===== src/rtl/core_pkg.sv =====
// Shared core constants: register file geometry, writeback-select encoding
// and the default load/store latency.
package core_pkg;
  localparam int NREG = 32;
  localparam int REG_W = 5;
  localparam logic WB_SEL_ALU = 1'b0;
  localparam logic WB_SEL_LSU = 1'b1;
  localparam int LSU_LAT_DEFAULT = 3;
endpackage


===== src/rtl/lsu_tracker.sv =====
// Occupancy and completion tracking for the multi-cycle load/store unit.
// Reports when the unit is idle and when its writeback lands next cycle.
module lsu_tracker
  import core_pkg::*;
#(
  parameter int LSU_LAT = LSU_LAT_DEFAULT
) (
  input  logic             clk,
  input  logic             rst,
  input  logic             issue,
  input  logic [REG_W-1:0] rd,
  input  logic             w,
  output logic             idle,
  output logic             done_next,
  output logic             pend_w,
  output logic             wb_valid,
  output logic [REG_W-1:0] wb_rd
);
  // The issue cycle counts as the first cycle of latency, so the counter is
  // loaded one short; writeback then lands exactly LSU_LAT cycles after issue.
  localparam logic [3:0] LOAD = 4'(LSU_LAT - 1);

  logic [3:0]       cnt;
  logic [REG_W-1:0] lsu_rd;
  logic             lsu_w;
  logic             done_q;

  always_ff @(posedge clk or posedge rst) begin
    if (rst) begin
      cnt    <= '0;
      lsu_rd <= '0;
      lsu_w  <= 1'b0;
      done_q <= 1'b0;
    end else begin
      done_q <= done_next;
      if (issue) begin
        cnt    <= LOAD;
        lsu_rd <= rd;
        lsu_w  <= w;
      end else if (cnt != 4'd0) begin
        cnt <= cnt - 4'd1;
      end
    end
  end

  assign idle      = (cnt == 4'd0);
  assign done_next = (cnt == 4'd1);
  assign pend_w    = lsu_w;
  assign wb_valid  = done_q & lsu_w;
  assign wb_rd     = wb_valid ? lsu_rd : '0;
endmodule


===== src/rtl/issue_scoreboard.sv =====
// In-order issue controller: register scoreboard, ALU/LSU routing and
// arbitration of the single architectural register write port.
module issue_scoreboard
  import core_pkg::*;
#(
  parameter int LSU_LAT = LSU_LAT_DEFAULT,
  parameter int NREG    = core_pkg::NREG
) (
  input  logic             clk,
  input  logic             rst,
  input  logic             dec_valid,
  output logic             dec_ready,
  input  logic [REG_W-1:0] dec_rs1,
  input  logic [REG_W-1:0] dec_rs2,
  input  logic [REG_W-1:0] dec_rd,
  input  logic             dec_uses_rs2,
  input  logic             dec_regwrite,
  input  logic             dec_is_mem,
  output logic             alu_issue,
  output logic             lsu_issue,
  output logic             wb_valid,
  output logic [REG_W-1:0] wb_rd,
  output logic             wb_sel,
  output logic [NREG-1:0]  busy_vec,
  output logic [15:0]      stall_cnt
);
  logic [NREG-1:0]  busy, busy_next, set_mask, clr_mask;
  logic             started;
  logic             alu_v, alu_w, alu_wb;
  logic [REG_W-1:0] alu_rd;
  logic             lsu_idle, lsu_done_next, lsu_pend_w, lsu_wb_valid;
  logic [REG_W-1:0] lsu_wb_rd;
  logic             raw_ok, waw_ok, unit_ok;

  lsu_tracker #(.LSU_LAT(LSU_LAT)) u_lsu (
    .clk       (clk),
    .rst       (rst),
    .issue     (lsu_issue),
    .rd        (dec_rd),
    .w         (dec_regwrite),
    .idle      (lsu_idle),
    .done_next (lsu_done_next),
    .pend_w    (lsu_pend_w),
    .wb_valid  (lsu_wb_valid),
    .wb_rd     (lsu_wb_rd)
  );

  // Only registered busy bits are consulted; a bit clearing this cycle still blocks.
  assign raw_ok  = ~busy[dec_rs1] & ~(dec_uses_rs2 & busy[dec_rs2]);
  assign waw_ok  = ~(dec_regwrite & busy[dec_rd]);
  assign unit_ok = dec_is_mem ? lsu_idle
                              : ~(dec_regwrite & lsu_done_next & lsu_pend_w);

  assign dec_ready = started & dec_valid & raw_ok & waw_ok & unit_ok;
  assign alu_issue = dec_ready & ~dec_is_mem;
  assign lsu_issue = dec_ready & dec_is_mem;

  // The LSU wins the write port; the issue rule keeps the ALU off its cycle.
  assign alu_wb   = alu_v & alu_w & (alu_rd != '0);
  assign wb_valid = alu_wb | lsu_wb_valid;
  assign wb_sel   = lsu_wb_valid ? WB_SEL_LSU : WB_SEL_ALU;
  assign wb_rd    = lsu_wb_valid ? lsu_wb_rd : (alu_wb ? alu_rd : '0);
  assign busy_vec = busy;

  always_comb begin
    set_mask = '0;
    clr_mask = '0;
    if (wb_valid) clr_mask[wb_rd] = 1'b1;
    if (dec_ready && dec_regwrite && dec_rd != '0) set_mask[dec_rd] = 1'b1;
    busy_next    = (busy & ~clr_mask) | set_mask;
    busy_next[0] = 1'b0;
  end

  always_ff @(posedge clk or posedge rst) begin
    if (rst) begin
      busy      <= '0;
      started   <= 1'b0;
      alu_v     <= 1'b0;
      alu_w     <= 1'b0;
      alu_rd    <= '0;
      stall_cnt <= '0;
    end else begin
      busy    <= busy_next;
      started <= 1'b1;
      alu_v   <= alu_issue;
      alu_w   <= alu_issue & dec_regwrite;
      alu_rd  <= alu_issue ? dec_rd : '0;
      if (dec_valid && !dec_ready && stall_cnt != 16'hFFFF)
        stall_cnt <= stall_cnt + 16'd1;
    end
  end

  a_no_set_clr_same_bit: assert property (@(posedge clk) disable iff (rst)
    ~|(set_mask & clr_mask));
endmodule

===== config.mk =====
export PLATFORM = asap7
export DESIGN_NAME = issue_scoreboard
export DESIGN_NICKNAME = d
export VERILOG_FILES = /design/src/rtl/core_pkg.sv /design/src/rtl/lsu_tracker.sv /design/src/rtl/issue_scoreboard.sv
export SDC_FILE = /design/constraint.sdc
export NUM_CORES = 1
export LEC_CHECK = 0
export BUFFER_PORTS_ARGS = -buffer_cell BUFx4_ASAP7_75t_R
export CAP_MARGIN = 10
export CORE_ASPECT_RATIO = 0.6
export CORE_UTILIZATION = 50
export CORNER = BC
export DETAILED_ROUTE_END_ITERATION = 7
export GPL_TIMING_DRIVEN = 0
export MAX_ROUTING_LAYER = M5
export PLACE_DENSITY = 0.75
export SLEW_MARGIN = 10
export SYNTH_ARGS = -nofsm -noshare
export SYNTH_HDL_FRONTEND = slang
export SYNTH_HIERARCHICAL = 1
export SYNTH_MINIMUM_KEEP_SIZE = 0
export SYNTH_SLANG_ARGS = --single-unit

===== constraint.sdc =====
# times in ps, capacitances in fF
create_clock -name clk -period 410 [get_ports clk]
set_input_delay 61.5 -clock clk [delete_from_list [all_inputs] [get_ports clk]]
set_output_delay 61.5 -clock clk [all_outputs]
set_load 3 [all_outputs]

==> Implementation_results.wiki, run 1 <==
{| class="wikitable"
! Metric !! Value
|-
| Number of buffers on the longest clock path || 2
|-
| H-tree depth reported by CTS || 3
|-
| CTS sink cnt || 66
|-
| Top flip-flop cell by instance count after synthesis || DFFASRHQNx1_ASAP7_75t_R
|-
| Largest driver fanout on the critical path || 10
|-
| Total die area || 178.0 um2
|-
| Arrival time of the worst setup path || approximately 340 ps
|-
| Post-synthesis cell type with the largest combined area || DFFASRHQNx1_ASAP7_75t_R
|-
| Starting utilization of the core area || 50.73%
|-
| Setup slack after layout || around 8 ps
|-
| Final weighted congestion in routability-driven placement || 0.7027
|-
| Area taken by flip-flops and latches || 25.02 um2
|-
| Static leakage || 0.04430 uW
|-
| Final Cycle Share || 98.06%
|-
| Library cells used by synthesis || 34
|-
| Via-to-Cell Ratio || between 7 and 8
|-
| Initial detailed-routing violation count || between 150 and 200
|-
| Multi-input gate area || ~33 um2
|-
| Hold buffer count at cts || 0
|-
| HPWL reported at the end of detailed placement || 1278 um
|-
| Input/output buffers || 74
|-
| Number of DRC violations after detailed routing || 0
|-
| Max Clock Freq || 2487 MHz
|-
| Cell at the root of the clock tree || BUFx4_ASAP7_75t_R
|-
| Synth warn || 33
|-
| Max Transition Viols Final || 0
|-
| M2 routed wirelength after detailed routing || approximately 660 um
|-
| Post-Syn Area || between 60 and 70 um2
|-
| M3 wire len || between 600 and 700 um
|-
| Number of placement rows || 32
|-
| Ant. Diodes || 0
|-
| Post-Syn Instances || 491
|-
| Required time of the critical path || around 350 ps
|-
| Number of global-route vias before repair || between 4,000 and 5,000
|-
| Sequential fraction of the synthesis area || approximately two fifths
|-
| Post-synthesis async set-or-reset flop share || 100.0%
|-
| Setup repair after global routing missed its margin || no
|-
| Critical Path Sink Type || primary output
|-
| Clock skew after layout || 3.458 ps
|-
| Worst-case register-to-register setup slack || 77 ps
|-
| Clock buffer count from CTS || 9
|-
| Remaining antenna violation count after routing || 0
|-
| Maximum number of pins on one net before global-route repair || 34
|-
| Clock tree from TritonCTS || done
|-
| Source-to-sink clock delay at the later pin of the worst-skew pair || 47 ps
|-
| Width of the die || 16.57 um
|-
| Count leader, synth || INVx1_ASAP7_75t_R
|-
| Beginning of the worst register-to-register path || busy_vec[10]
|-
| Mean instance size in the synthesized netlist || 0.1297 um2
|-
| P&R area growth vs syn || 23.84%
|-
| Number of endpoints failing setup at the final stage || 0
|-
| # Max-Cap Violations || 0
|-
| Post-place setup slack || -11.33 ps
|-
| M4 wire length || 282 um
|-
| First-pass iteration count of the detailed router || 4
|-
| Cell area after layout || 78.85 um2
|-
| GRT Total Usage || 14.63%
|-
| Total power after layout || 680.2 uW
|-
| Path type of the worst setup path || in2out
|-
| Period minus WS final || ~400 ps
|-
| Capture instance of the worst register-to-register path || u_lsu/pend_w
|-
| Result of the run || complete, no violations
|-
| Placeable Area || 125.5 um2
|-
| Type of the tightest min-delay check || in2async
|-
| Drt wl/cell || roughly 2.3 um
|-
| Sum of routed wire length over all layers || between 1500 and 2000 um
|-
| Final Hold Vio Count || 0
|-
| Worst IR Drop VDD || 2.338 mV
|-
| Clock-pin slew on the worst setup and hold paths || approximately 17 ps
|-
| Post-placement cell area || between 70 and 80 um2
|-
| Fraction of layout cells with a size suffix above 1 || ~32%
|-
| Top cell type's share of synthesized area || 39.29%
|-
| Cell depth of the worst flop-to-flop path || 14
|-
| Io pins || between 70 and 80
|-
| Total number of vias || roughly 5,500
|-
| Final Net Count || 670
|-
| Count of fill cells added during filler insertion || between 600 and 700
|-
| Grt total ovfl || 0
|-
| Tightest slew margin relative to the limit || between 70% and 80%
|-
| DIE HEIGHT || 10.74 um
|-
| Actual transition at the worst max-transition pin || 88.76 ps
|-
| Global-route wire length before repair || about 2500 um
|-
| Largest cells by area after synthesis || DFFASRHQNx1_ASAP7_75t_R, OA211x2_ASAP7_75t_R, AO21x1_ASAP7_75t_R
|-
| Commonest cells post-synth || INVx1_ASAP7_75t_R, DFFASRHQNx1_ASAP7_75t_R, AO21x1_ASAP7_75t_R
|-
| Flip-flop and latch count after synthesis || 66
|-
| Power per standard cell area || 8626 nW/um2
|-
| Element type at the critical path start || input pin
|}
cell usage in the layout (no fill, tap or decap), types with 2 or more instances in the layout:
master and instances:
OAI21x1_ASAP7_75t_R 2, AND4x1_ASAP7_75t_R 5, AO32x1_ASAP7_75t_R 2, BUFx4_ASAP7_75t_R 83, NOR2x1_ASAP7_75t_R 26, BUFx3_ASAP7_75t_R 10, AND4x2_ASAP7_75t_R 3, BUFx6f_ASAP7_75t_R 2
AO21x1_ASAP7_75t_R 47, DFFASRHQNx1_ASAP7_75t_R 66, AO22x1_ASAP7_75t_R 4, AND2x2_ASAP7_75t_R 9, AOI21x1_ASAP7_75t_R 32, OR2x2_ASAP7_75t_R 7, XNOR2x2_ASAP7_75t_R 14, OA211x2_ASAP7_75t_R 36
INVx1_ASAP7_75t_R 74, BUFx8_ASAP7_75t_R 3, INVx3_ASAP7_75t_R 2, OA33x2_ASAP7_75t_R 4, OR3x1_ASAP7_75t_R 14, BUFx2_ASAP7_75t_R 19, AOI22x1_ASAP7_75t_R 3, AOI211x1_ASAP7_75t_R 3
AND3x1_ASAP7_75t_R 34, NAND2x1_ASAP7_75t_R 46, OR5x1_ASAP7_75t_R 6, OA21x2_ASAP7_75t_R 9, TIEHIx1_ASAP7_75t_R 67, OR4x1_ASAP7_75t_R 10
metrics by stage:
step | TNS (ps) | utilization [%] | hold WS, ps | std cells
global placement | -11.53 | 60.50 | 39.41 | 694
global route | 0 | 62.83 | 30.63 | 718
CTS | 0 | 62.55 | 32.54 | 714
floorplan | 0 | - | 37.80 | 556
finish | 0 | 62.83 | 32.40 | 718
detailed placement | -11.33 | 60.77 | 39.86 | 695
worst max-delay path, cell delays in order:
cell and delay, ps:
BUFx4_ASAP7_75t_R 17, BUFx4f_ASAP7_75t_R 17, AND3x2_ASAP7_75t_R 20, OA211x2_ASAP7_75t_R 28
AO21x1_ASAP7_75t_R 14, OR5x1_ASAP7_75t_R 32, OR4x1_ASAP7_75t_R 27, AO32x1_ASAP7_75t_R 24
AOI211x1_ASAP7_75t_R 15, BUFx3_ASAP7_75t_R 18, BUFx3_ASAP7_75t_R 19, AND2x4_ASAP7_75t_R 21
BUFx4_ASAP7_75t_R 21
repair_timing:
| action | 4_1_cts | 5_1_grt |
|---|---|---|
| gates resized for setup | 1 | 0 |
| pin swaps | 0 | 1 |
| setup buffers | 3 | 4 |
| endpoints found under the setup margin | 2 | 2 |
metal layers:
layer / up-vias / track usage, % / share of wire [%]
M1: 1930 / - / -
M2: 2914 / 30.99 / 40
M3: 565 / 18.24 / 40
M4: 50 / 3.973 / 17
M5: 0 / 2.135 / 2.2
M6: 0 / - / 0
M7: - / - / 0
flip-flops by register name, summed over array words and instances, names as in the netlist:
| signal | cells |
|---|---|
| alu_rd | 5 |
| alu_v | 1 |
| alu_w | 1 |
| busy_vec | 31 |
| stall_cnt | 16 |
| started | 1 |
| u_lsu/cnt | 4 |
| u_lsu/done_q | 1 |
| u_lsu/lsu_rd | 5 |
| u_lsu/pend_w | 1 |
logic make-up (layout without fill, tap and decap cells):
family / after synthesis / in the layout / share of synthesized area, %
xor gates and xnor gates: 14 / 14 / 3.526
AOI/OAI and AO/OA: 142 / 142 / 24.34
and+or+nand+nor: 164 / 164 / 23.68
DFF: 66 / 66 / 39.29
other: 3 / 68 / 0.2061
buffers and inverters: 102 / 200 / 8.954
how the worst max path moves through the flow:
stage | startpoint | to | slack (ps) | cells past startpoint
2_1_floorplan | dec_rd[3] | u_lsu/pend_w | 42 | 15
3_3_place_gp | dec_rd[3] | lsu_issue | -12 | 13
3_5_place_dp | dec_rd[3] | lsu_issue | -11 | 13
4_1_cts | dec_rd[3] | lsu_issue | 6 | 13
5_1_grt | dec_rd[3] | lsu_issue | 1 | 13
6_report | dec_rd[3] | lsu_issue | 8 | 13
cell type report:
type | count | area share (%)
repair buffers | 82 | 10.76
multi-input cells | 320 | 41.70
inverters | 76 | 4.308
tie cells | 68 | 3.772
clock buffers | 13 | 2.126
plain buffers | 26 | 2.940
well taps | 64 | 2.367
clock inverters | 3 | 0.2959
flip-flops and latches | 66 | 31.73
power by group:
group / switching [uW] / leakage, uW / internal [uW]
logic: 115 / 0.0358 / 121
registers: 37.5 / 0.00699 / 210
clock network: 91.5 / 0.00153 / 105
total: 244 / 0.0443 / 437
Power figures use the tool's default switching activity.
==> run 2: changes to the inputs <==
--- a/config.mk
+++ b/config.mk
@@ -13,7 +13,7 @@
 export DETAILED_ROUTE_END_ITERATION = 7
 export GPL_TIMING_DRIVEN = 0
 export MAX_ROUTING_LAYER = M5
-export PLACE_DENSITY = 0.75
+export PLACE_DENSITY = 0.78
 export SLEW_MARGIN = 10
 export SYNTH_ARGS = -nofsm -noshare
 export SYNTH_HDL_FRONTEND = slang
==> constraint.sdc (replaced) <==
# times in ps, capacitances in fF
create_clock -name clk -period 340 [get_ports clk]
set_input_delay 51 -clock clk [delete_from_list [all_inputs] [get_ports clk]]
set_output_delay 51 -clock clk [all_outputs]
set_load 3 [all_outputs]
==> run 2 against run 1 <==
- flip-flop and latch count stayed put
- global-route usage is 0.82 points higher
- routed wire length is 6.4% higher
- critical path type is now reg2out
- via count is 1.4% higher
- sequential power is 18% higher
- die area stayed put
- the flow now finishes with violations (setup timing)
- sequential share of layout area is 0.75 points lower
- setup slack worse by 19 ps
- largest cell class unchanged
==> Implementation_results.wiki, run 2 (synthesis results as in run 1) <==
{| class="wikitable"
! Metric !! Value
|-
| Result of the run || complete, but fails checks (was complete, no violations)
|-
| Failing checks || setup timing
|-
| GRT Total Usage || 15.45% (was 14.63%)
|-
| Via-to-Cell Ratio || 7.488 (was 7.603)
|-
| Largest driver fanout on the critical path || 4 (was 10)
|-
| Dpl cells || 695 (unchanged)
|-
| Final Net Count || 691 (was 670)
|-
| Static leakage || 0.04720 uW (was 0.04430 uW)
|-
| Width of the die || 16.57 um (unchanged)
|-
| Element type at the critical path start || flip-flop (was input pin)
|-
| Total number of vias || 5,534 (was 5,459)
|-
| Setup repair after global routing missed its margin || yes (was no)
|-
| Input/output buffers || 74 (unchanged)
|-
| # Max-Cap Violations || 0 (unchanged)
|-
| Critical Path Sink Type || primary output (unchanged)
|-
| Sum of routed wire length over all layers || 1735 um (was 1630 um)
|-
| Actual transition at the worst max-transition pin || 93.62 ps (was 88.76 ps)
|-
| Required time of the critical path || 289 ps (was 349 ps)
|-
| Worst IR Drop VDD || 3.391 mV (was 2.338 mV)
|-
| Total die area || 178.0 um2 (unchanged)
|-
| HPWL reported at the end of detailed placement || 1280 um (was 1278 um)
|-
| Ant. Diodes || 0 (unchanged)
|-
| Number of placement rows || 32 (unchanged)
|-
| Number of DRC violations after detailed routing || 0 (unchanged)
|-
| Slowest-stage cell, CP || DFFASRHQNx1_ASAP7_75t_R (was OR5x1_ASAP7_75t_R)
|-
| Max FFs per register || 31 (unchanged)
|-
| Power per standard cell area || 10,130 nW/um2 (was 8626 nW/um2)
|-
| Clock skew after layout || 2.803 ps (was 3.458 ps)
|-
| Cell depth of the worst flop-to-flop path || 14 (unchanged)
|-
| Fraction of layout cells with a size suffix above 1 || 34.96% (was 32.26%)
|-
| Source-to-sink clock delay at the later pin of the worst-skew pair || 47 ps (about the same)
|-
| Placeable Area || 125.5 um2 (unchanged)
|-
| Initial detailed-routing violation count || 212 (was 151)
|-
| List of cells traversed by the critical path || INVx2, AO21x1, AO22x1, OR5x1, OR4x1, AO32x1, AOI211x1, BUFx3, AND2x4, BUFx6f (was BUFx4, BUFx4f, AND3x2, OA211x2, AO21x1, OR5x1, OR4x1, AO32x1, AOI211x1, BUFx3, BUFx3, AND2x4, BUFx4)
|-
| Final Hold Vio Count || 0 (unchanged)
|-
| Grt total ovfl || 0 (unchanged)
|-
| Number of buffers on the longest clock path || 2 (unchanged)
|-
| Number of global-route vias before repair || 4,828 (was 4,697)
|-
| Final weighted congestion in routability-driven placement || 0.6693 (was 0.7027)
|-
| Period minus WS final || 351.5 ps
|-
| DIE HEIGHT || 10.74 um (unchanged)
|-
| Io pins || 79 (unchanged)
|-
| Hold slack || 21.71 ps (was 32.40 ps)
|-
| Starting utilization of the core area || 50.73% (unchanged)
|-
| Cell area after layout || 80.76 um2 (was 78.85 um2)
|-
| Most common library cell in the layout ignoring fill and taps || BUFx4_ASAP7_75t_R (unchanged)
|-
| Post-place setup slack || -44.28 ps (was -11.33 ps)
|-
| Remaining antenna violation count after routing || 0 (unchanged)
|-
| Number of endpoints failing setup at the final stage || 3 (was 0)
|-
| Post-placement cell area || 76.65 um2 (was 76.27 um2)
|-
| Clock buffer count from CTS || 9 (unchanged)
|-
| P&R area growth vs syn || 26.84% (was 23.84%)
|-
| Setup slack after layout || -11.49 ps (was 7.955 ps)
|-
| Path type of the worst setup path || reg2out (was in2out)
|-
| Final Cycle Share || 103.4%
|-
| Cell at the root of the clock tree || BUFx4_ASAP7_75t_R (unchanged)
|-
| Number of standard cells in the final layout excluding fillers || 739 (was 718)
|-
| H-tree depth reported by CTS || 3 (unchanged)
|-
| Type of the tightest min-delay check || in2reg (was in2async)
|-
| CTS sink cnt || 66 (unchanged)
|-
| Core utilization of the finished layout || 64.35% (was 62.83%)
|-
| Max Clock Freq || 2845 MHz
|-
| Max Transition Viols Final || 0 (unchanged)
|-
| Tightest slew margin relative to the limit || 70.75% (was 72.26%)
|-
| Clock-pin slew on the worst setup and hold paths || 17 ps (about the same)
|-
| Arrival time of the worst setup path || 300 ps (was 341 ps)
|-
| Most used cells in the layout excluding fill and tap cells || BUFx4_ASAP7_75t_R, INVx1_ASAP7_75t_R, TIEHIx1_ASAP7_75t_R (unchanged)
|-
| Highest cell delay on the worst timing path || 51 ps (was 32 ps)
|-
| Count of fill cells added during filler insertion || 689 (was 669)
|-
| Maximum number of pins on one net before global-route repair || 33 (was 34)
|-
| First-pass iteration count of the detailed router || 4 (unchanged)
|-
| Hold path depth || 2
|-
| Global-route wire length before repair || 2603 um (was 2494 um)
|-
| Clock tree from TritonCTS || done (unchanged)
|-
| Drt wl/cell || 2.348 um (was 2.270 um)
|}
[run 2: cell count changes in the layout (fill, tap and decap cells not counted), moves of 2 or more]
cell and change:
BUFx3_ASAP7_75t_R +24, BUFx4_ASAP7_75t_R -4, INVx1_ASAP7_75t_R -4, INVx2_ASAP7_75t_R +4
BUFx6f_ASAP7_75t_R +2, BUFx8_ASAP7_75t_R -2, INVx3_ASAP7_75t_R +2
[run 2: per-layer routing]
| metal | wire length (um) | vias up | global-route usage (%) |
|---|---|---|---|
| M3 | 685 | 569 | 19.35 |
| M4 | 370 | 57 | 6.557 |
| M2 | 640 | 2937 | 30.68 |
| M1 | - | 1971 | - |
| M5 | 38 | 0 | 1.967 |
| M7 | 0 | - | - |
| M6 | 0 | 0 | - |
[run 2: worst paths after layout]
check	startpoint	slack, ps	endpoint
min in group asynchronous	rst	23	u_lsu/lsu_rd[4]
max reg2reg	busy_vec[10]	17	u_lsu/lsu_rd[4]
max in group asynchronous	rst	252	stall_cnt[13]
min reg2reg	stall_cnt[15]	40	stall_cnt[15]
min	dec_rd[3]	22	alu_rd[3]
max	busy_vec[10]	-11	alu_issue
[run 2: report_power, final]
group          switching, uW  leakage, uW  total [uW]  internal, uW
clock network            112      0.00130         217           106
logic                    150       0.0389         308           158
registers               39.8      0.00699         293           253
total                    301       0.0472         818           517
[run 2: timing repair]
item,in CTS,in global routing
pin swaps,7,5
setup buffers,28,4
resized for setup,14,0
setup endpoints to repair,6,3
hold buffers,0,0
hold endpoints to repair,0,0
[run 2: worst max-delay path: cells and delay by family, from the launching register on]
family	cells	cell delay [ps]
flops	1	51
buf+inv	3	45
compound gates	4	78
simple gates	3	76
[run 2: area by class of cell]
| cell class | instances | area (um2) | area share [%] |
|---|---|---|---|
| multi-input combinational | 320 | 33.04 | 40.91 |
| inverter | 76 | 3.455 | 4.279 |
| sequential | 66 | 25.02 | 30.98 |
| buffer | 22 | 1.837 | 2.275 |
| clock inverter | 4 | 0.2916 | 0.3611 |
| clock buffer | 12 | 1.400 | 1.733 |
| tie | 68 | 2.974 | 3.683 |
| timing repair buffer | 107 | 10.88 | 13.47 |
| tap | 64 | 1.866 | 2.311 |
[run 2: through the flow]
stage | setup TNS [ps] | total power [uW]
CTS | -17.43 | 813.7
global route | -47.76 | 839.6
floorplan | -2.947 | 494.7
detailed placement | -574.7 | 584.7
global placement | -617.5 | 579.7
finish | -31.65 | 818.2
==> run 3: changes to the inputs <==
--- a/config.mk
+++ b/config.mk
@@ -11,12 +11,9 @@
 export CORE_UTILIZATION = 50
 export CORNER = BC
 export DETAILED_ROUTE_END_ITERATION = 7
-export GPL_TIMING_DRIVEN = 0
 export MAX_ROUTING_LAYER = M5
 export PLACE_DENSITY = 0.78
 export SLEW_MARGIN = 10
 export SYNTH_ARGS = -nofsm -noshare
 export SYNTH_HDL_FRONTEND = slang
-export SYNTH_HIERARCHICAL = 1
-export SYNTH_MINIMUM_KEEP_SIZE = 0
 export SYNTH_SLANG_ARGS = --single-unit
==> run 3 against run 2 <==
- the run now ends clean
- area after synthesis grew 0.96%
- routed wire length fell by 2.9%
- clock power rose by 8%
- synthesized cell count grew 2.2%
- highest routed layer unchanged
- core utilization fell by 2.0 points
- maximum frequency up 4.6%
- critical path type unchanged
- combinational power is 38% higher
- flip-flop and latch count is the same
- register-to-register slack better by 25 ps
- global-route usage is 0.59 points lower
- critical endpoint unchanged
- first-iteration DRC count shrank 29%
- final area fell by 2.7%
==> Implementation_results.wiki, run 3 <==
{| class="wikitable"
! Metric !! Value
|-
| Result of the run || complete, no violations (was complete, but fails checks)
|-
| Period minus WS final || 335.9 ps (was 351.5 ps)
|-
| Setup repair after global routing missed its margin || yes (unchanged)
|-
| Grt total ovfl || 0 (unchanged)
|-
| List of cells traversed by the critical path || BUFx6f, NAND2x1, OA211x2, OR3x1, AND4x1, OR5x1, OR4x1, NOR2x1, BUFx4f (was INVx2, AO21x1, AO22x1, OR5x1, OR4x1, AO32x1, AOI211x1, BUFx3, AND2x4, BUFx6f)
|-
| Proportion of power drawn by the clock network || 22.8% (was 26.6%)
|-
| Number of global-route vias before repair || 4,675 (was 4,828)
|-
| Drt wl/cell || 2.336 um (was 2.348 um)
|-
| Mean instance size in the synthesized netlist || 0.1281 um2 (was 0.1297 um2)
|-
| Ant. Diodes || 0 (unchanged)
|-
| Share of total power in sequential cells || 36.1% (was 35.8%)
|-
| Input/output buffers || 77 (was 74)
|-
| Clock buffer count from CTS || 9 (unchanged)
|-
| Global-route wire length before repair || 2543 um (was 2603 um)
|-
| Number of placement rows || 32 (unchanged)
|-
| Maximum number of pins on one net before global-route repair || 67 (was 33)
|-
| H-tree depth reported by CTS || 3 (unchanged)
|-
| Count leader, synth || INVx1_ASAP7_75t_R (unchanged)
|-
| P&R area growth vs syn || 22.20% (was 26.84%)
|-
| Post-placement cell area || 75.31 um2 (was 76.65 um2)
|-
| Element type at the critical path start || flip-flop (unchanged)
|-
| Slowest-stage cell, CP || DFFASRHQNx1_ASAP7_75t_R (unchanged)
|-
| Flip-flop and latch count after synthesis || 66 (unchanged)
|-
| Largest cells by area after synthesis || DFFASRHQNx1_ASAP7_75t_R, AO21x1_ASAP7_75t_R, AOI21x1_ASAP7_75t_R (was DFFASRHQNx1_ASAP7_75t_R, OA211x2_ASAP7_75t_R, AO21x1_ASAP7_75t_R)
|-
| Max FFs per register || 31 (unchanged)
|-
| Tightest slew margin relative to the limit || 31.85% (was 70.75%)
|-
| Commonest cells post-synth || INVx1_ASAP7_75t_R, DFFASRHQNx1_ASAP7_75t_R, AO21x1_ASAP7_75t_R (unchanged)
|-
| Via-to-Cell Ratio || 7.599 (was 7.488)
|-
| Cell area after layout || 78.56 um2 (was 80.76 um2)
|-
| # Max-Cap Violations || 0 (unchanged)
|-
| Fraction of layout cells with a size suffix above 1 || 29.98% (was 34.96%)
|-
| Synth warn || 1 (was 33)
|-
| Largest delay contributor family on the critical path || simple AND/OR/NAND/NOR gates (was compound AO/OA/AOI/OAI gates)
|-
| Max Clock Freq || 2977 MHz (was 2845 MHz)
|-
| Critical Path Sink Type || primary output (unchanged)
|-
| Number of buffers on the longest clock path || 2 (unchanged)
|-
| Library cells used by synthesis || 31 (was 34)
|-
| Clock tree from TritonCTS || done (unchanged)
|-
| Highest cell delay on the worst timing path || 44 ps (was 51 ps)
|-
| Post-place setup slack || 15.57 ps (was -44.28 ps)
|-
| Placeable Area || 126.0 um2 (was 125.5 um2)
|-
| Clock-pin slew on the worst setup and hold paths || 17 ps (about the same)
|-
| Worst IR Drop VDD || 3.279 mV (was 3.391 mV)
|-
| Largest driver fanout on the critical path || 5 (was 4)
|-
| Type of the tightest min-delay check || in2reg (unchanged)
|-
| Power Internal || 654.8 uW (was 516.6 uW)
|-
| Total number of vias || 5,479 (was 5,534)
|-
| Most used cells in the layout excluding fill and tap cells || INVx1_ASAP7_75t_R, BUFx4_ASAP7_75t_R, TIEHIx1_ASAP7_75t_R (was BUFx4_ASAP7_75t_R, INVx1_ASAP7_75t_R, TIEHIx1_ASAP7_75t_R)
|-
| Most common library cell in the layout ignoring fill and taps || INVx1_ASAP7_75t_R (was BUFx4_ASAP7_75t_R)
|-
| Io pins || 79 (unchanged)
|-
| Required time of the critical path || 289 ps (about the same)
|-
| Source-to-sink clock delay at the later pin of the worst-skew pair || 48 ps (was 47 ps)
|-
| Path type of the worst setup path || reg2out (unchanged)
|-
| Sum of buffers and inverters on the critical path || 2 (was 3)
|-
| Sum of routed wire length over all layers || 1684 um (was 1735 um)
|-
| Total die area || 179.4 um2 (was 178.0 um2)
|-
| Static leakage || 0.04421 uW (was 0.04720 uW)
|-
| Starting utilization of the core area || 51.03% (was 50.73%)
|-
| Final Hold Vio Count || 0 (unchanged)
|-
| CTS sink cnt || 66 (unchanged)
|-
| Top flip-flop cell by instance count after synthesis || DFFASRHQNx1_ASAP7_75t_R (unchanged)
|-
| Final weighted congestion in routability-driven placement || 0.7065 (was 0.6693)
|-
| Total power after layout || 1033 uW (was 818.2 uW)
|-
| Number of DRC violations after detailed routing || 0 (unchanged)
|-
| Arrival time of the worst setup path || 285 ps (was 300 ps)
|-
| Share of power burned in combinational logic || 41.1% (was 37.6%)
|-
| Power per standard cell area || 13,140 nW/um2 (was 10,130 nW/um2)
|-
| Max Transition Viols Final || 0 (unchanged)
|-
| DIE HEIGHT || 10.78 um (was 10.74 um)
|-
| HPWL reported at the end of detailed placement || 1300 um (was 1280 um)
|-
| Remaining antenna violation count after routing || 0 (unchanged)
|-
| Top cell type's share of synthesized area || 38.92% (was 39.29%)
|-
| Post-synthesis cell type with the largest combined area || DFFASRHQNx1_ASAP7_75t_R (unchanged)
|-
| Post-Syn Area || 64.28 um2 (was 63.67 um2)
|-
| Switching power total || 377.7 uW (was 301.5 uW)
|-
| Actual transition at the worst max-transition pin || 218.1 ps (was 93.62 ps)
|-
| Post-Syn Instances || 502 (was 491)
|-
| Final Net Count || 673 (was 691)
|-
| Setup slack after layout || 4.105 ps (was -11.49 ps)
|-
| Clock skew after layout || 3.287 ps (was 2.803 ps)
|-
| Cell at the root of the clock tree || BUFx4_ASAP7_75t_R (unchanged)
|-
| Sequential fraction of the synthesis area || 38.92% (was 39.29%)
|-
| Width of the die || 16.64 um (was 16.57 um)
|-
| GRT Total Usage || 14.86% (was 15.45%)
|-
| Switching fraction of total power || 36.58% (was 36.85%)
|-
| Final Cycle Share || 98.79% (was 103.4%)
|-
| Post-synthesis async set-or-reset flop share || 100.0% (unchanged)
|-
| First-pass iteration count of the detailed router || 6 (was 4)
|-
| Number of endpoints failing setup at the final stage || 0 (was 3)
|-
| Hold buffer count at cts || 0 (unchanged)
|-
| Initial detailed-routing violation count || 150 (was 212)
|}
-- run 3: worst paths after layout --
kind / from / end / slack, ps / cells after the start
worst max-delay path: busy_vec[31] / alu_issue / 4 / 9
worst min-delay path: dec_is_mem / alu_w / 17 / 2
worst max register to register: busy_vec[31] / busy_vec[20] / 42 / 9
worst min register to register: stall_cnt[14] / stall_cnt[14] / 39 / 1
max in group asynchronous: rst / busy_vec[22] / 243 / 2
min in group asynchronous: rst / stall_cnt[14] / 54 / 2
-- run 3: through the flow --
stage / TNS [ps] / utilization [%] / instances / hold WS (ps)
6_report: 0 / 62.36 / 721 / 17.00
5_1_grt: -2.476 / 62.36 / 721 / 14.48
4_1_cts: 0 / 61.74 / 713 / 16.22
3_5_place_dp: 0 / 59.78 / 691 / 39.37
3_3_place_gp: 0 / 59.78 / 691 / 39.24
2_1_floorplan: 0 / - / 568 / 37.63
-- run 3: area by class of cell --
type                       count  area [um2]
clock buffer                  13       1.633
clock inverter                 3      0.2333
fill                         674       47.41
inverter                      86       3.776
multi-input combinational    323       33.15
sequential                    66       25.02
tap                           64       1.866
tie                           68       2.974
timing repair buffer          98       9.900
-- run 3: layer usage --
metal | vias up | GRT usage (%) | wire length, um | part of all wire (%)
M1 | 1937 | - | - | -
M7 | - | - | 0 | 0
M4 | 73 | 4.208 | 291 | 17
M3 | 547 | 19.45 | 701 | 42
M5 | 0 | 2.843 | 55 | 3.3
M6 | 0 | - | 0 | 0
M2 | 2922 | 29.71 | 635 | 38
-- run 3: what timing repair did --
action,4_1_cts,5_1_grt
endpoints found under the setup margin,3,3
setup buffers,6,8
pin swaps,2,9
gates resized for setup,1,3
gates cloned,0,0
-- run 3: kinds of logic (layout without fill, tap and decap cells) --
group,Yosys count,in the layout,share of synthesized area (%)
simple gates,171,171,24.97
compound gates,138,138,23.00
buf+inv,111,200,9.481
flops,66,66,38.92
xor+xnor,14,14,3.493
other cells,2,68,0.1361
-- run 3: power groups by stage --
stage,Sequential [uW],Clock (uW),Combinational (uW)
floorplan,369,0,284
global placement,380,0,396
detailed placement,382,0,400
CTS,373,235,408
finish,373,235,425
global route,377,245,440
